<file path="src/rtl/nibble_serial_add_ctrl.sv">
// -----------------------------------------------------------------------------
// nibble_serial_add_ctrl
//
// Purpose:
//    Performs a wide add or subtract by time-multiplexing one external 4-bit
//    ripple adder. Each clock drives one nibble of the operands, least
//    significant nibble first. The carry between nibbles is held in a register.
//    The sum nibbles are collected into the wide result.
//
// Ports:
//    clk         in   system clock, rising edge
//    rst_n       in   asynchronous active-low reset
//    start       in   request, sampled only while idle
//    sub         in   0 = A+B, 1 = A-B (sampled with start)
//    op_a, op_b  in   4*NIBBLES-bit operands (sampled with start)
//    busy        out  high whenever the sequencer is not idle
//    done        out  one-cycle completion strobe
//    result      out  4*NIBBLES-bit sum/difference (modulo 2^(4*NIBBLES))
//    cout        out  final carry out (subtract: 1 = no borrow)
//    adder_a     out  nibble to external adder A
//    adder_b     out  nibble to external adder B (already inverted for subtract)
//    adder_cin   out  carry into external adder
//    adder_sum   in   external adder sum (combinational)
//    adder_cout  in   external adder carry out
//    ovf         out  signed overflow flag (only when SIGNED_OVF_EN is defined)
//
// Configuration:
//    Define SIGNED_OVF_EN to add the ovf output and its logic.
// -----------------------------------------------------------------------------
module nibble_serial_add_ctrl #(
   parameter int NIBBLES = 4
) (
   input  logic                   clk,
   input  logic                   rst_n,
   input  logic                   start,
   input  logic                   sub,
   input  logic [4*NIBBLES-1:0]   op_a,
   input  logic [4*NIBBLES-1:0]   op_b,
   output logic                   busy,
   output logic                   done,
   output logic [4*NIBBLES-1:0]   result,
   output logic                   cout,
   output logic [3:0]             adder_a,
   output logic [3:0]             adder_b,
   output logic                   adder_cin,
   input  logic [3:0]             adder_sum,
   input  logic                   adder_cout
`ifdef SIGNED_OVF_EN
   ,
   output logic                   ovf
`endif
);

   localparam int W  = 4 * NIBBLES;
   localparam int IW = (NIBBLES > 1) ? $clog2(NIBBLES) : 1;
   localparam logic [IW-1:0] IDX_ONE  = IW'(1);
   localparam logic [IW-1:0] IDX_LAST = IW'(NIBBLES - 1);

   typedef enum logic [1:0] {
      ST_IDLE = 2'd0,
      ST_RUN  = 2'd1,
      ST_DONE = 2'd2
   } state_t;

   state_t          state_r;
   state_t          state_next_s;
   logic [IW-1:0]   idx_r;
   logic [W-1:0]    a_sh_r;
   logic [W-1:0]    b_sh_r;
   logic [3:0]      adder_a_r;
   logic [3:0]      adder_b_r;
   logic            adder_cin_r;
   logic [W-1:0]    result_r;
   logic            cout_r;
   logic            busy_r;
   logic            done_r;
   logic            last_s;
`ifdef SIGNED_OVF_EN
   logic            ovf_r;
`endif

   // For subtract, B is inverted once here and the +1 enters as the first carry-in.
   function automatic logic [W-1:0] cond_invert(input logic [W-1:0] value, input logic inv);
      cond_invert = value ^ {W{inv}};
   endfunction

   assign last_s = (idx_r == IDX_LAST);

   // State register
   always_ff @(posedge clk or negedge rst_n) begin
      if (!rst_n) begin
         state_r <= ST_IDLE;
      end else begin
         state_r <= state_next_s;
      end
   end

   // Next-state decode
   always_comb begin
      state_next_s = state_r;
      case (state_r)
         ST_IDLE: begin
            if (start) begin
               state_next_s = ST_RUN;
            end else begin
               state_next_s = ST_IDLE;
            end
         end
         ST_RUN: begin
            if (last_s) begin
               state_next_s = ST_DONE;
            end else begin
               state_next_s = ST_RUN;
            end
         end
         ST_DONE: state_next_s = ST_IDLE;
         default: state_next_s = ST_IDLE;
      endcase
   end

   // Status strobes are registered from the next state so that they line up with the state.
   always_ff @(posedge clk or negedge rst_n) begin
      if (!rst_n) begin
         busy_r <= 1'b0;
         done_r <= 1'b0;
      end else begin
         busy_r <= (state_next_s != ST_IDLE);
         done_r <= (state_next_s == ST_DONE);
      end
   end

   // Operand latching, adder drive, carry chain and result assembly
   always_ff @(posedge clk or negedge rst_n) begin
      if (!rst_n) begin
         idx_r       <= {IW{1'b0}};
         a_sh_r      <= {W{1'b0}};
         b_sh_r      <= {W{1'b0}};
         adder_a_r   <= 4'd0;
         adder_b_r   <= 4'd0;
         adder_cin_r <= 1'b0;
         result_r    <= {W{1'b0}};
         cout_r      <= 1'b0;
`ifdef SIGNED_OVF_EN
         ovf_r       <= 1'b0;
`endif
      end else begin
         case (state_r)
            ST_IDLE: begin
               if (start) begin
                  // Nibble 0 is loaded straight into the drive registers.
                  // The shifters keep the remaining upper nibbles.
                  idx_r       <= {IW{1'b0}};
                  adder_a_r   <= op_a[3:0];
                  adder_b_r   <= op_b[3:0] ^ {4{sub}};
                  adder_cin_r <= sub;
                  a_sh_r      <= op_a >> 3'd4;
                  b_sh_r      <= cond_invert(op_b, sub) >> 3'd4;
               end else begin
                  idx_r       <= idx_r;
               end
            end
            ST_RUN: begin
               result_r[{idx_r, 2'b00} +: 4] <= adder_sum;
               idx_r <= idx_r + IDX_ONE;
               if (last_s) begin
                  cout_r      <= adder_cout;
`ifdef SIGNED_OVF_EN
                  ovf_r       <= (adder_a_r[3] == adder_b_r[3]) && (adder_sum[3] != adder_a_r[3]);
`endif
                  // Drive returns to zero once the operation leaves RUN.
                  adder_a_r   <= 4'd0;
                  adder_b_r   <= 4'd0;
                  adder_cin_r <= 1'b0;
               end else begin
                  adder_a_r   <= a_sh_r[3:0];
                  adder_b_r   <= b_sh_r[3:0];
                  adder_cin_r <= adder_cout;
                  a_sh_r      <= a_sh_r >> 3'd4;
                  b_sh_r      <= b_sh_r >> 3'd4;
               end
            end
            ST_DONE: begin
               idx_r <= idx_r;
            end
            default: begin
               idx_r <= {IW{1'b0}};
            end
         endcase
      end
   end

   assign busy      = busy_r;
   assign done      = done_r;
   assign result    = result_r;
   assign cout      = cout_r;
   assign adder_a   = adder_a_r;
   assign adder_b   = adder_b_r;
   assign adder_cin = adder_cin_r;
`ifdef SIGNED_OVF_EN
   assign ovf       = ovf_r;
`endif

endmodule
</file>
<file path="config.mk">
export PLATFORM = asap7
export DESIGN_NAME = nibble_serial_add_ctrl
export DESIGN_NICKNAME = d
export VERILOG_FILES = /design/src/rtl/nibble_serial_add_ctrl.sv
export SDC_FILE = /design/constraint.sdc
export NUM_CORES = 1
export LEC_CHECK = 0
export ABC_AREA = 0
export ABC_CLOCK_PERIOD_IN_PS = 280
export BUFFER_PORTS_ARGS = -buffer_cell BUFx2_ASAP7_75t_R
export CORE_UTILIZATION = 25
export CORNER = TC
export CTS_BUF_LIST = BUFx8_ASAP7_75t_R
export DETAILED_ROUTE_END_ITERATION = 7
export SYNTH_ARGS = -nofsm -noshare
export SYNTH_HDL_FRONTEND = slang
export SYNTH_SLANG_ARGS = --single-unit
</file>
<file path="constraint.sdc">
# times in ps, capacitances in fF
create_clock -name clk -period 280 [get_ports clk]
set_input_delay 0 -clock clk [delete_from_list [all_inputs] [get_ports clk]]
set_output_delay 0 -clock clk [all_outputs]
set_load 2 [all_outputs]
</file>
# ---- Word level (Yosys, flattened, before mapping)
# Index checks and enable logic that the tools add are counted.
dict set report op_classes {
  addsub 2
  eq_ne 6
  shifts 2
  muxes 21
  bitwise 3
  reduce_logical 7
}
# op n
set op_table {}
lappend op_table {{16-bit two-way mux} 4}
lappend op_table {{16-bit one-hot mux with 2 select lines} 2}
lappend op_table {{16-bit bitwise mux} 1}
lappend op_table {{4-bit two-way mux} 4}
lappend op_table {{4-bit one-hot mux with 2 select lines} 2}
lappend op_table {{4-bit by 6-bit variable shift with 16-bit output (first input constant)} 1}
lappend op_table {{4-bit by 6-bit indexed part select with 16-bit output} 1}
lappend op_table {{16-bit bitwise XOR} 1}
lappend op_table {{2-bit == test (second input constant)} 3}
lappend op_table {{4-bit negation with 6-bit output} 1}
lappend op_table {{2-bit one-hot mux with 3 select lines} 1}
lappend op_table {{2-bit AND reduction} 3}
lappend op_table {{2-bit two-way mux} 2}
lappend op_table {{2-bit != test (second input constant)} 2}
lappend op_table {{2-bit one-hot mux with 2 select lines} 1}
lappend op_table {{2-bit nonzero test} 2}
lappend op_table {{4-bit bitwise XOR} 1}
lappend op_table {{1-bit two-way mux} 3}
lappend op_table {{3-bit AND reduction} 1}
lappend op_table {{2-bit by 1-bit adder with 2-bit output (second input constant)} 1}
lappend op_table {{2-bit by 1-bit == test with 1-bit output (second input constant)} 1}
lappend op_table {{2-bit zero test} 1}
lappend op_table {{1-bit one-hot mux with 2 select lines} 1}
lappend op_table {{1-bit inverter} 1}
dict set report totals {
  register_bits 64
  inputBits 41
  output_inout_bits 28
}

# ---- Longest topological paths before layout
# Gate-level depths: netlist of the first run.
dict set report depth {
  ltp_word 4
  mapped_depth 9
}

# ---- Worst setup path before layout of the first run
# Ideal clock, no wire load.
dict set report synth_timing {
  path_kind {register to register}
  from {register state_r[0]}
  to {register a_sh_r[0]}
  setup_time_ps 25.2
  arrival_ps 264.2
  required_ps 254.8
  setup_slack_ps -9.4
  stages_incl_launch_ff 9
  period_less_slack_ps 289.4
  path_cell_list {DFFASRHQNx1 -> INVx2 -> OAI21x1 -> INVx4 -> NAND2x2 -> INVx2 -> BUFx6f -> OA211x2 -> AOI21x1}
}
dict set report synth_between {
  elab_chain_cells 3
  word_cells_on_any_way 7
  classes_between {eq/ne: 3; mux: 1; reduce/logical: 3}
}
# item line_no
set synth_rtl {}
lappend synth_rtl {{from (decl)} 65} ;# state_t state_r;
lappend synth_rtl {{from (signal assigned)} 94} ;# state_r <= state_next_s;
lappend synth_rtl {{2-bit by 1-bit == test with 1-bit output / 2-bit zero test (equally long branches)} 147} ;# case (state_r)
lappend synth_rtl {{2-bit != test (no line) / 2-bit nonzero test (equally long branches)} n/a}
lappend synth_rtl {{3-bit AND reduction (no line)} n/a}
lappend synth_rtl {{to (signal assigned)} 136} ;# a_sh_r <= {W{1'b0}};
lappend synth_rtl {{to (signal assigned)} 156} ;# a_sh_r <= op_a >> 3'd4;
lappend synth_rtl {{to (signal assigned)} 178} ;# a_sh_r <= a_sh_r >> 3'd4;
lappend synth_rtl {{to (decl)} 68} ;# logic [W-1:0] a_sh_r;
# Several ways; a longest one is shown, not always the timed one.
# A chain may end at the register's enable or synchronous reset.

# ---- Worst setup path after layout of the first run
dict set report layout_timing {
  from {register state_r[0]}
  to {register b_sh_r[11]}
}
dict set report layout_between {
  elab_chain_cells 3
  word_cells_on_any_way 7
  classes_between {eq/ne: 3; mux: 1; reduce/logical: 3}
}
# item line_no
set layout_rtl {}
lappend layout_rtl {{2-bit by 1-bit == test with 1-bit output / 2-bit zero test (equally long branches)} 147}
lappend layout_rtl {{2-bit != test (no line) / 2-bit nonzero test (equally long branches)} n/a}
lappend layout_rtl {{3-bit AND reduction (no line)} n/a}
lappend layout_rtl {{to (signal assigned)} 137} ;# b_sh_r <= {W{1'b0}};
lappend layout_rtl {{to (signal assigned)} 157} ;# b_sh_r <= cond_invert(op_b, sub) >> 3'd4;
lappend layout_rtl {{to (signal assigned)} 179} ;# b_sh_r <= b_sh_r >> 3'd4;
lappend layout_rtl {{to (decl)} 69} ;# logic [W-1:0] b_sh_r;
# Several ways; a longest one is shown, not always the timed one.

==> results.cfg, run 1 <==
[outcome]
outcome = completed

[setup_path]
crit_required_ps = 312
slowest_stage = DFFASRHQNx1
cp_max_fo = 20
critPathKind = reg2reg
critPathCaptureType = flip-flop
cp-start-kind = flip-flop
arrival_ps = 283
crit_chain = INVx2 -> OAI21x1 -> INVx4 -> NAND2x2 -> INVx2 -> BUFx6f -> AND3x1 -> AO21x1
ff2ff_path_depth = 8
critical_path.most_common_cell = INVx2
crit_path_max_incr_delay_ps = 73

[drt]
routedWlPerCell_um = 1.665
ant_nets = 0
dr_wl_m4_um = 57
dr.pass1.iters = 4
routed-via-count = 3031
drtIter0Drc = 85
drt_wl_total_um = 896
drc = 0
viasPerCell = 5.634
top_layer_used = M5
wl_m3_um = 423
wl_m2_um = 366

[cts]
root_buffer = BUFx8
numClockSinks = 55
clock_latency_ps = 49
cts_tree = done
cts_max_level = 2
clk_pin_slew_worst_paths_ps = 18
cts_made_buffers = 5
clock_path_buffers = 2

[floorplan]
design.die.area_um2 = 223.1
die_w_um = 14.94
ioPinCount = 69
row_count = 47
core_area_um2 = 163.8
start_util_pct = 25.55
die_h_um = 14.94

[placed_design]
hpwl_um = 667.5
io_buffers = 68
dp_slack_ps = 34.26
gp_congestion = 0.5658

[finish]
layout_common_cells = BUFx2, DFFASRHQNx1, TIEHIx1, INVx1, AO21x1
layout-drive-gt1-share_pct = 39.19
syn2layout_area_growth_pct = 31.57
mostFrequentLayoutCell = BUFx2
nets = 486
nFillCells = 821
diodes = 0

[timing]
fin_skew_ps = 2.624
tightest_slew_ps = 248.5
setup_viol = 0
slew_viol_final = 0
min_period_over_period_pct = 89.87
hold_viol_final = 0
fin_crit_ps = 251.6
worst_hold_slack_ps = 2.305
max_freq_ghz = 3.974
fin_setup_tns_ps = 0
relSlewSlack_pct = 22.34
fin_ws_ps = 28.36
rsz0062_at_grt = false

[synthesis]
yosys.cell_types.count = 29
ys_warn_count = 1
syn_area_um2 = 41.85
ys_seq_elements = 55
seq_area_frac_synth_pct = 49.83
syn_inst = 286
synth_area_per_cell_um2 = 0.1463

[power]
ir_worst_vdd_mv = 4.637
p_total_mw = 1.343
p_per_area_mw_per_mm2 = 24400
p_leak_nw = 34.22

[grt]
grt_overflow_total = 0
grt_usage_pct = 5.003
grt_pass1_wl_um = 1447
grt_start_max_net_pins = 56
grt_pass1_vias = 2979

[worst_hold_path]
holdPathStages = 4
hold_path.class = in2reg

[job]
drv_cap = 0
-- power breakdown --
part           switching (mW)  leakage (nW)  internal (mW)  total [mW]
Clock                  0.0700          1.22         0.0621       0.132
Combinational           0.372          23.5          0.356       0.728
Sequential             0.0848          9.47          0.398       0.483
Total                   0.527          34.2          0.817        1.34
-- metal layers --
layer	vias to the layer above	global-route usage, %
M7	-	0
M6	0	0
M5	0	2.082
M4	47	1.316
M3	155	9.510
M2	1646	11.61
M1	1183	-
-- critical path, delay by kind of cell (launching register included) --
kind | cells | cell delay [ps]
buf+inv | 4 | 81
flops | 1 | 73
simple gates | 2 | 39
compound gates | 2 | 34
-- final timing paths --
kind	endpoint	slack [ps]	startpoint
worst min-delay path	a_sh_r[8]$_DFFE_PN0P_	2	op_a[12]
worst min register to register	adder_a[2]$_DFFE_PN0P_	57	adder_a[2]$_DFFE_PN0P_
min in group asynchronous	result[3]$_DFFE_PN0P_	7	rst_n
worst max register to register	b_sh_r[11]$_DFFE_PN0P_	28	state_r[0]$_DFF_PN0_
max in group asynchronous	b_sh_r[1]$_DFFE_PN0P_	215	rst_n
worst max-delay path	b_sh_r[11]$_DFFE_PN0P_	28	state_r[0]$_DFF_PN0_
-- per-stage QoR --
stage / instances / area [µm²] / util (%)
after CTS: 536 / 54.91 / 33.53
final: 538 / 55.05 / 33.62
after detailed placement: 493 / 51.29 / 31.32
after floorplan: 340 / 44.21 / -
after global placement: 493 / 51.29 / 31.32
after global routing: 538 / 55.05 / 33.62
-- cell usage after synthesis (all sizes together) --
cell type | n | area (µm²)
OR4 | 2 | 0.2041
XOR2 | 8 | 1.283
OR3 | 10 | 0.8748
AND2 | 1 | 0.08748
BUF | 19 | 1.545
XNOR2 | 8 | 1.283
OA22 | 1 | 0.1458
OAI21 | 1 | 0.1166
NAND2 | 15 | 1.371
OR2 | 4 | 0.3499
AO21 | 28 | 2.464
OA211 | 9 | 1.050
TIEHI | 1 | 0.04374
AO22 | 5 | 0.6561
AND3 | 11 | 0.9623
OA21 | 16 | 1.633
INV | 49 | 2.216
AOI22 | 4 | 0.5832
DFFASRHQN | 55 | 20.85
NOR2 | 18 | 1.575
AOI21 | 16 | 1.866
AND4 | 1 | 0.1021
OAI22 | 4 | 0.5832
-- timing repair --
| action | CTS | global route |
|---|---|---|
| gates resized for setup | 0 | 0 |
| setup buffers | 0 | 0 |
| endpoints found under the hold margin | 37 | 4 |
| hold buffers | 37 | 2 |
-- final cells by class --
cell class	count	area (µm²)	share of cell area, %
clock buffer	5	0.8748	1.589
clock inverter	1	0.04374	0.07945
inverter	49	2.216	4.025
multi-input combinational	162	17.19	31.22
sequential	55	20.85	37.87
tap	94	2.741	4.979
tie	55	2.406	4.370
timing repair buffer	117	8.733	15.86
-- state kept, by name, indices dropped and copies added, names as in the netlist --
name and count:
adder_a 4, idx_r 2, b_sh_r 12, adder_cin 1, state_r 1, cout 1, adder_b 4, a_sh_r 12
result 16, busy 1, done 1
-- kinds of logic (layout without fill, tap and decap cells) --
family	count (synthesis)	after routing	share of synthesized area, %
DFF	55	55	49.83
AOI/OAI and AO/OA	84	84	21.74
buffers and inverters	68	172	8.990
xor gates and xnor gates	16	16	6.132
other	1	55	0.1045
and+or+nand+nor	62	62	13.21
Note: power is estimated with default switching activity, not from simulation.
==> run 2, diff against run 1 <==
CORE_ASPECT_RATIO = 1.2   (was default)
==> results.cfg, run 2 (same netlist as run 1, synthesis figures left out) <==
[outcome]
outcome = completed

[finish]
final_util_pct = 33.89
layout_common_cells = BUFx2, DFFASRHQNx1, TIEHIx1, INVx1, AO21x1
layout-drive-gt1-share_pct = 40.40
syn2layout_area_growth_pct = 33.87
diodes = 0
mostFrequentLayoutCell = BUFx2
final_area_um2 = 56.02
nets = 493
largest_reg_flops = 16

[drt]
dr_wl_m4_um = 58
drtIter0Drc = 52
viasPerCell = 5.436
ant_nets = 0
dr.pass1.iters = 3
top_layer_used = M5
drt_wl_total_um = 885
wl_m2_um = 350
routed-via-count = 3028
routedWlPerCell_um = 1.589
wl_m3_um = 433
drc = 0

[setup_path]
critical_path.most_common_cell = BUFx3
critPathKind = reg2reg
critPathTopFamily = buffers and inverters
path_buf_inv = 3
cp-start-kind = flip-flop
crit_chain = BUFx3 -> OR3x1 -> NAND2x2 -> BUFx3 -> AO22x1 -> BUFx2
crit_path_max_incr_delay_ps = 71
arrival_ps = 297
critPathCaptureType = flip-flop
crit_required_ps = 314
slowest_stage = DFFASRHQNx1
cp_max_fo = 16

[cts]
clk_pin_slew_worst_paths_ps = 20
cts_setup_buffers = 0
clock_latency_ps = 50
clock_path_buffers = 2
cts_tree = done
root_buffer = BUFx8
cts_made_buffers = 5
numClockSinks = 55
cts_max_level = 2

[timing]
max_freq_ghz = 3.807
fin_skew_ps = 2.705
min_period_over_period_pct = 93.81
relSlewSlack_pct = 20.69
slew_viol_final = 0
rsz0062_at_grt = false
tightest_slew_ps = 253.8
hold_viol_final = 0
setup_viol = 0
worst_hold_slack_ps = 1.560
fin_crit_ps = 262.7

[placed_design]
placed_cell_area_um2 = 51.67
io_buffers = 68
gp_congestion = 0.5587
hpwl_um = 654.8

[floorplan]
die_w_um = 13.81
core_area_um2 = 165.3
die_h_um = 16.17
row_count = 52
start_util_pct = 25.32
design.die.area_um2 = 223.3
ioPinCount = 69

[grt]
grt_start_max_net_pins = 56
grt_usage_pct = 4.945
grt_pass1_vias = 2971
grt_overflow_total = 0
grt_pass1_wl_um = 1429

[power]
p_total_mw = 1.359
ir_worst_vdd_mv = 3.707
p_per_area_mw_per_mm2 = 24260
p_leak_nw = 35.12

[worst_hold_path]
hold_path.class = in2reg

[job]
drv_cap = 0
[run 2: changes by cell type in the layout (fill, tap and decap cells not counted)]
cell and change:
BUFx2 +6, BUFx3 +1, INVx3 +2
[run 2: where the power goes]
group | total (mW) | switching [mW] | internal (mW)
Combinational | 0.735 | 0.374 | 0.362
Clock | 0.142 | 0.0772 | 0.0649
Sequential | 0.481 | 0.0834 | 0.398
[run 2: worst paths after layout]
check / cells past startpoint / startpoint / slack [ps] / to
worst min register to register: 1 / adder_a[3]$_DFFE_PN0P_ / 56 / adder_a[3]$_DFFE_PN0P_
worst max-delay path: 6 / state_r[0]$_DFF_PN0_ / 17 / a_sh_r[8]$_DFFE_PN0P_
worst min-delay path: 4 / op_b[3] / 2 / adder_b[3]$_DFFE_PN0P_
worst max register to register: 6 / state_r[0]$_DFF_PN0_ / 17 / a_sh_r[8]$_DFFE_PN0P_
min in group asynchronous: 2 / rst_n / 4 / result[1]$_DFFE_PN0P_
max in group asynchronous: 2 / rst_n / 220 / b_sh_r[7]$_DFFE_PN0P_
[run 2: final cells by class]
class / count / area [µm²]
fillers: 812 / 109.3
multi-input cells: 162 / 17.19
well taps: 104 / 3.033
inverters: 49 / 2.216
tie cells: 55 / 2.406
clock buffers: 5 / 0.8748
clock inverters: 3 / 0.1895
flip-flops and latches: 55 / 20.85
repair buffers: 124 / 9.258
[run 2: metrics by stage]
stage,setup TNS [ps],instances,worst slack [ps]
6_report,0,557,17.34
4_1_cts,0,554,18.50
3_5_place_dp,0,504,27.75
2_1_floorplan,-53.69,340,-6.711
5_1_grt,0,557,8.532
3_3_place_gp,0,504,30.61
[run 2: routing by layer]
metal / GRT usage (%) / vias up
M7: 0 / -
M6: 0 / 0
M5: 2.001 / 0
M4: 1.372 / 43
M3: 10.03 / 140
M2: 10.75 / 1646
M1: - / 1199
[run 2: worst reg2reg max path, delay by kind of cell (launching register included)]
family | cells | stage delay [ps]
buffers and inverters | 3 | 87
flip-flops | 1 | 71
AND/OR/NAND/NOR | 2 | 53
AO/OA/AOI/OAI | 1 | 36
[run 2: timing repair]
| action | CTS | global route |
|---|---|---|
| endpoints found under the hold margin | 38 | 9 |
| gates resized for setup | 0 | 0 |
| hold buffers | 42 | 3 |
==> run 3, diff against run 2 <==
CELL_PAD_IN_SITES_DETAIL_PLACEMENT = 0   (was default)
CELL_PAD_IN_SITES_GLOBAL_PLACEMENT = 1   (was default)
PLACE_DENSITY_LB_ADDON = 0.1   (was default)
==> results.cfg, run 3 (same netlist as run 1, synthesis figures left out) <==
[finish]
nets = 495
layout-drive-gt1-share_pct = 40.75
layout_common_cells = BUFx2, DFFASRHQNx1, TIEHIx1, INVx1, AO21x1
seq_area_um2 = 20.85
diodes = 0
nFillCells = 835
multi_input_area_um2 = 17.19
syn2layout_area_growth_pct = 34.39
mostFrequentLayoutCell = BUFx2
largest_reg_flops = 16

[drt]
drt_wl_total_um = 915
drc = 0
routed-via-count = 3069
ant_nets = 0
routedWlPerCell_um = 1.640
drtIter0Drc = 26
viasPerCell = 5.500
dr.pass1.iters = 3

[floorplan]
ioPinCount = 69
design.die.area_um2 = 223.3
core_area_um2 = 165.3
row_count = 52
die_h_um = 16.17
start_util_pct = 25.32
die_w_um = 13.81

[timing]
fin_crit_ps = 259.2
tightest_slew_ps = 134.4
worst_hold_slack_ps = 1.195
slew_viol_final = 0
relSlewSlack_pct = 58.01
fin_skew_ps = 2.974
min_period_over_period_pct = 92.58
setup_viol = 0
max_freq_ghz = 3.858
fin_setup_tns_ps = 0
rsz0062_at_grt = false
hold_viol_final = 0

[power]
p_leak_nw = 35.42
ir_worst_vdd_mv = 4.375
p_per_area_mw_per_mm2 = 24240

[setup_path]
crit_chain = BUFx3 -> OR3x1 -> NAND2x2 -> BUFx3 -> AO22x1 -> BUFx2
r2r_start = state_r[0]$_DFF_PN0_
crit_path_max_incr_delay_ps = 70
startpoint = state_r[0]$_DFF_PN0_
cp-start-kind = flip-flop
slowest_stage = DFFASRHQNx1
ff2ff_path_depth = 6
critPathCaptureType = flip-flop
arrival_ps = 295
crit_required_ps = 316
worst_r2r_endpoint = a_sh_r[9]$_DFFE_PN0P_
cp_max_fo = 16
critPathKind = reg2reg
critical_path.most_common_cell = BUFx3
r2r_setup_slack_ps = 21

[cts]
numClockSinks = 55
cts_max_level = 2
clock_path_buffers = 2
root_buffer = BUFx8
clock_latency_ps = 50
cts_tree = done
clk_pin_slew_worst_paths_ps = 19
cts_setup_buffers = 0
cts_made_buffers = 5

[outcome]
outcome = completed

[job]
drv_cap = 0

[placed_design]
io_buffers = 68
gp_congestion = 0.5275
hpwl_um = 660.6

[worst_hold_path]
holdPathStages = 4
min_from = op_a[15]
hold_path.class = in2reg
hold_path_end = a_sh_r[11]$_DFFE_PN0P_

[grt]
grt_usage_pct = 5.198
grt_pass1_vias = 2996
grt_start_max_net_pins = 28
grt_pass1_wl_um = 1495
grt_overflow_total = 0
-- run 3: changes by cell type in the layout (fill, tap and decap cells not counted), sizes merged --
cell	change
BUF	+3
INV	-2
-- run 3: worst max-delay path by stage --
stage | slack [ps] | to | depth (start not counted)
6_report | 21 | a_sh_r[9]$_DFFE_PN0P_ | 6
5_1_grt | 12 | a_sh_r[8]$_DFFE_PN0P_ | 6
4_1_cts | 21 | a_sh_r[9]$_DFFE_PN0P_ | 6
3_5_place_dp | 30 | a_sh_r[0]$_DFFE_PN0P_ | 6
3_3_place_gp | 30 | a_sh_r[0]$_DFFE_PN0P_ | 6
2_1_floorplan | -7 | a_sh_r[0]$_DFFE_PN0P_ | 8
-- run 3: through the flow --
| step | instance area, µm² | utilization [%] | std cells | worst slack [ps] | total power [mW] |
|---|---|---|---|---|---|
| after floorplan | 44.21 | - | 340 | -6.711 | 1.080 |
| after global routing | 56.24 | 34.02 | 558 | 11.92 | 1.428 |
| after detailed placement | 51.85 | 31.37 | 506 | 29.93 | 1.218 |
| after global placement | 51.85 | 31.37 | 506 | 30.35 | 1.216 |
| final | 56.24 | 34.02 | 558 | 20.79 | 1.363 |
| after CTS | 56.24 | 34.02 | 558 | 20.55 | 1.381 |
-- run 3: final cells by class --
cell class                 count  share of cell area, %
clock buffer                   6                  1.867
clock inverter                 1                 0.1037
inverter                      49                  3.941
multi-input combinational    162                  30.57
sequential                    55                  37.08
tap                          104                  5.393
tie                           55                  4.278
timing repair buffer         126                  16.77
-- run 3: critical path: cells and delay by family, from the launching register on --
| kind | cells | cell delay, ps |
|---|---|---|
| and+or+nand+nor | 2 | 52 |
| buffers and inverters | 3 | 86 |
| DFF | 1 | 70 |
| AOI/OAI and AO/OA | 1 | 34 |
-- run 3: repair_timing --
item / in CTS / in global routing
hold endpoints to repair: 65 / 0
hold buffers: 45 / 0
gates resized for setup: 0 / 0
-- run 3: per-layer routing --
layer | wire length (µm) | up-vias | global-route usage (%) | share of wire (%)
M7 | 0 | - | 0 | 0
M2 | 391 | 1699 | 12.15 | 43
M5 | 36 | 0 | 1.560 | 3.9
M6 | 0 | 0 | 0 | 0
M3 | 430 | 131 | 10.15 | 47
M1 | - | 1202 | - | -
M4 | 56 | 37 | 1.530 | 6.1
-- run 3: power breakdown --
group	total [mW]	leakage (nW)	internal [mW]	switching (mW)
sequential	0.480	9.47	0.398	0.0822
clock	0.148	1.48	0.0742	0.0743
combinational	0.735	24.5	0.362	0.373
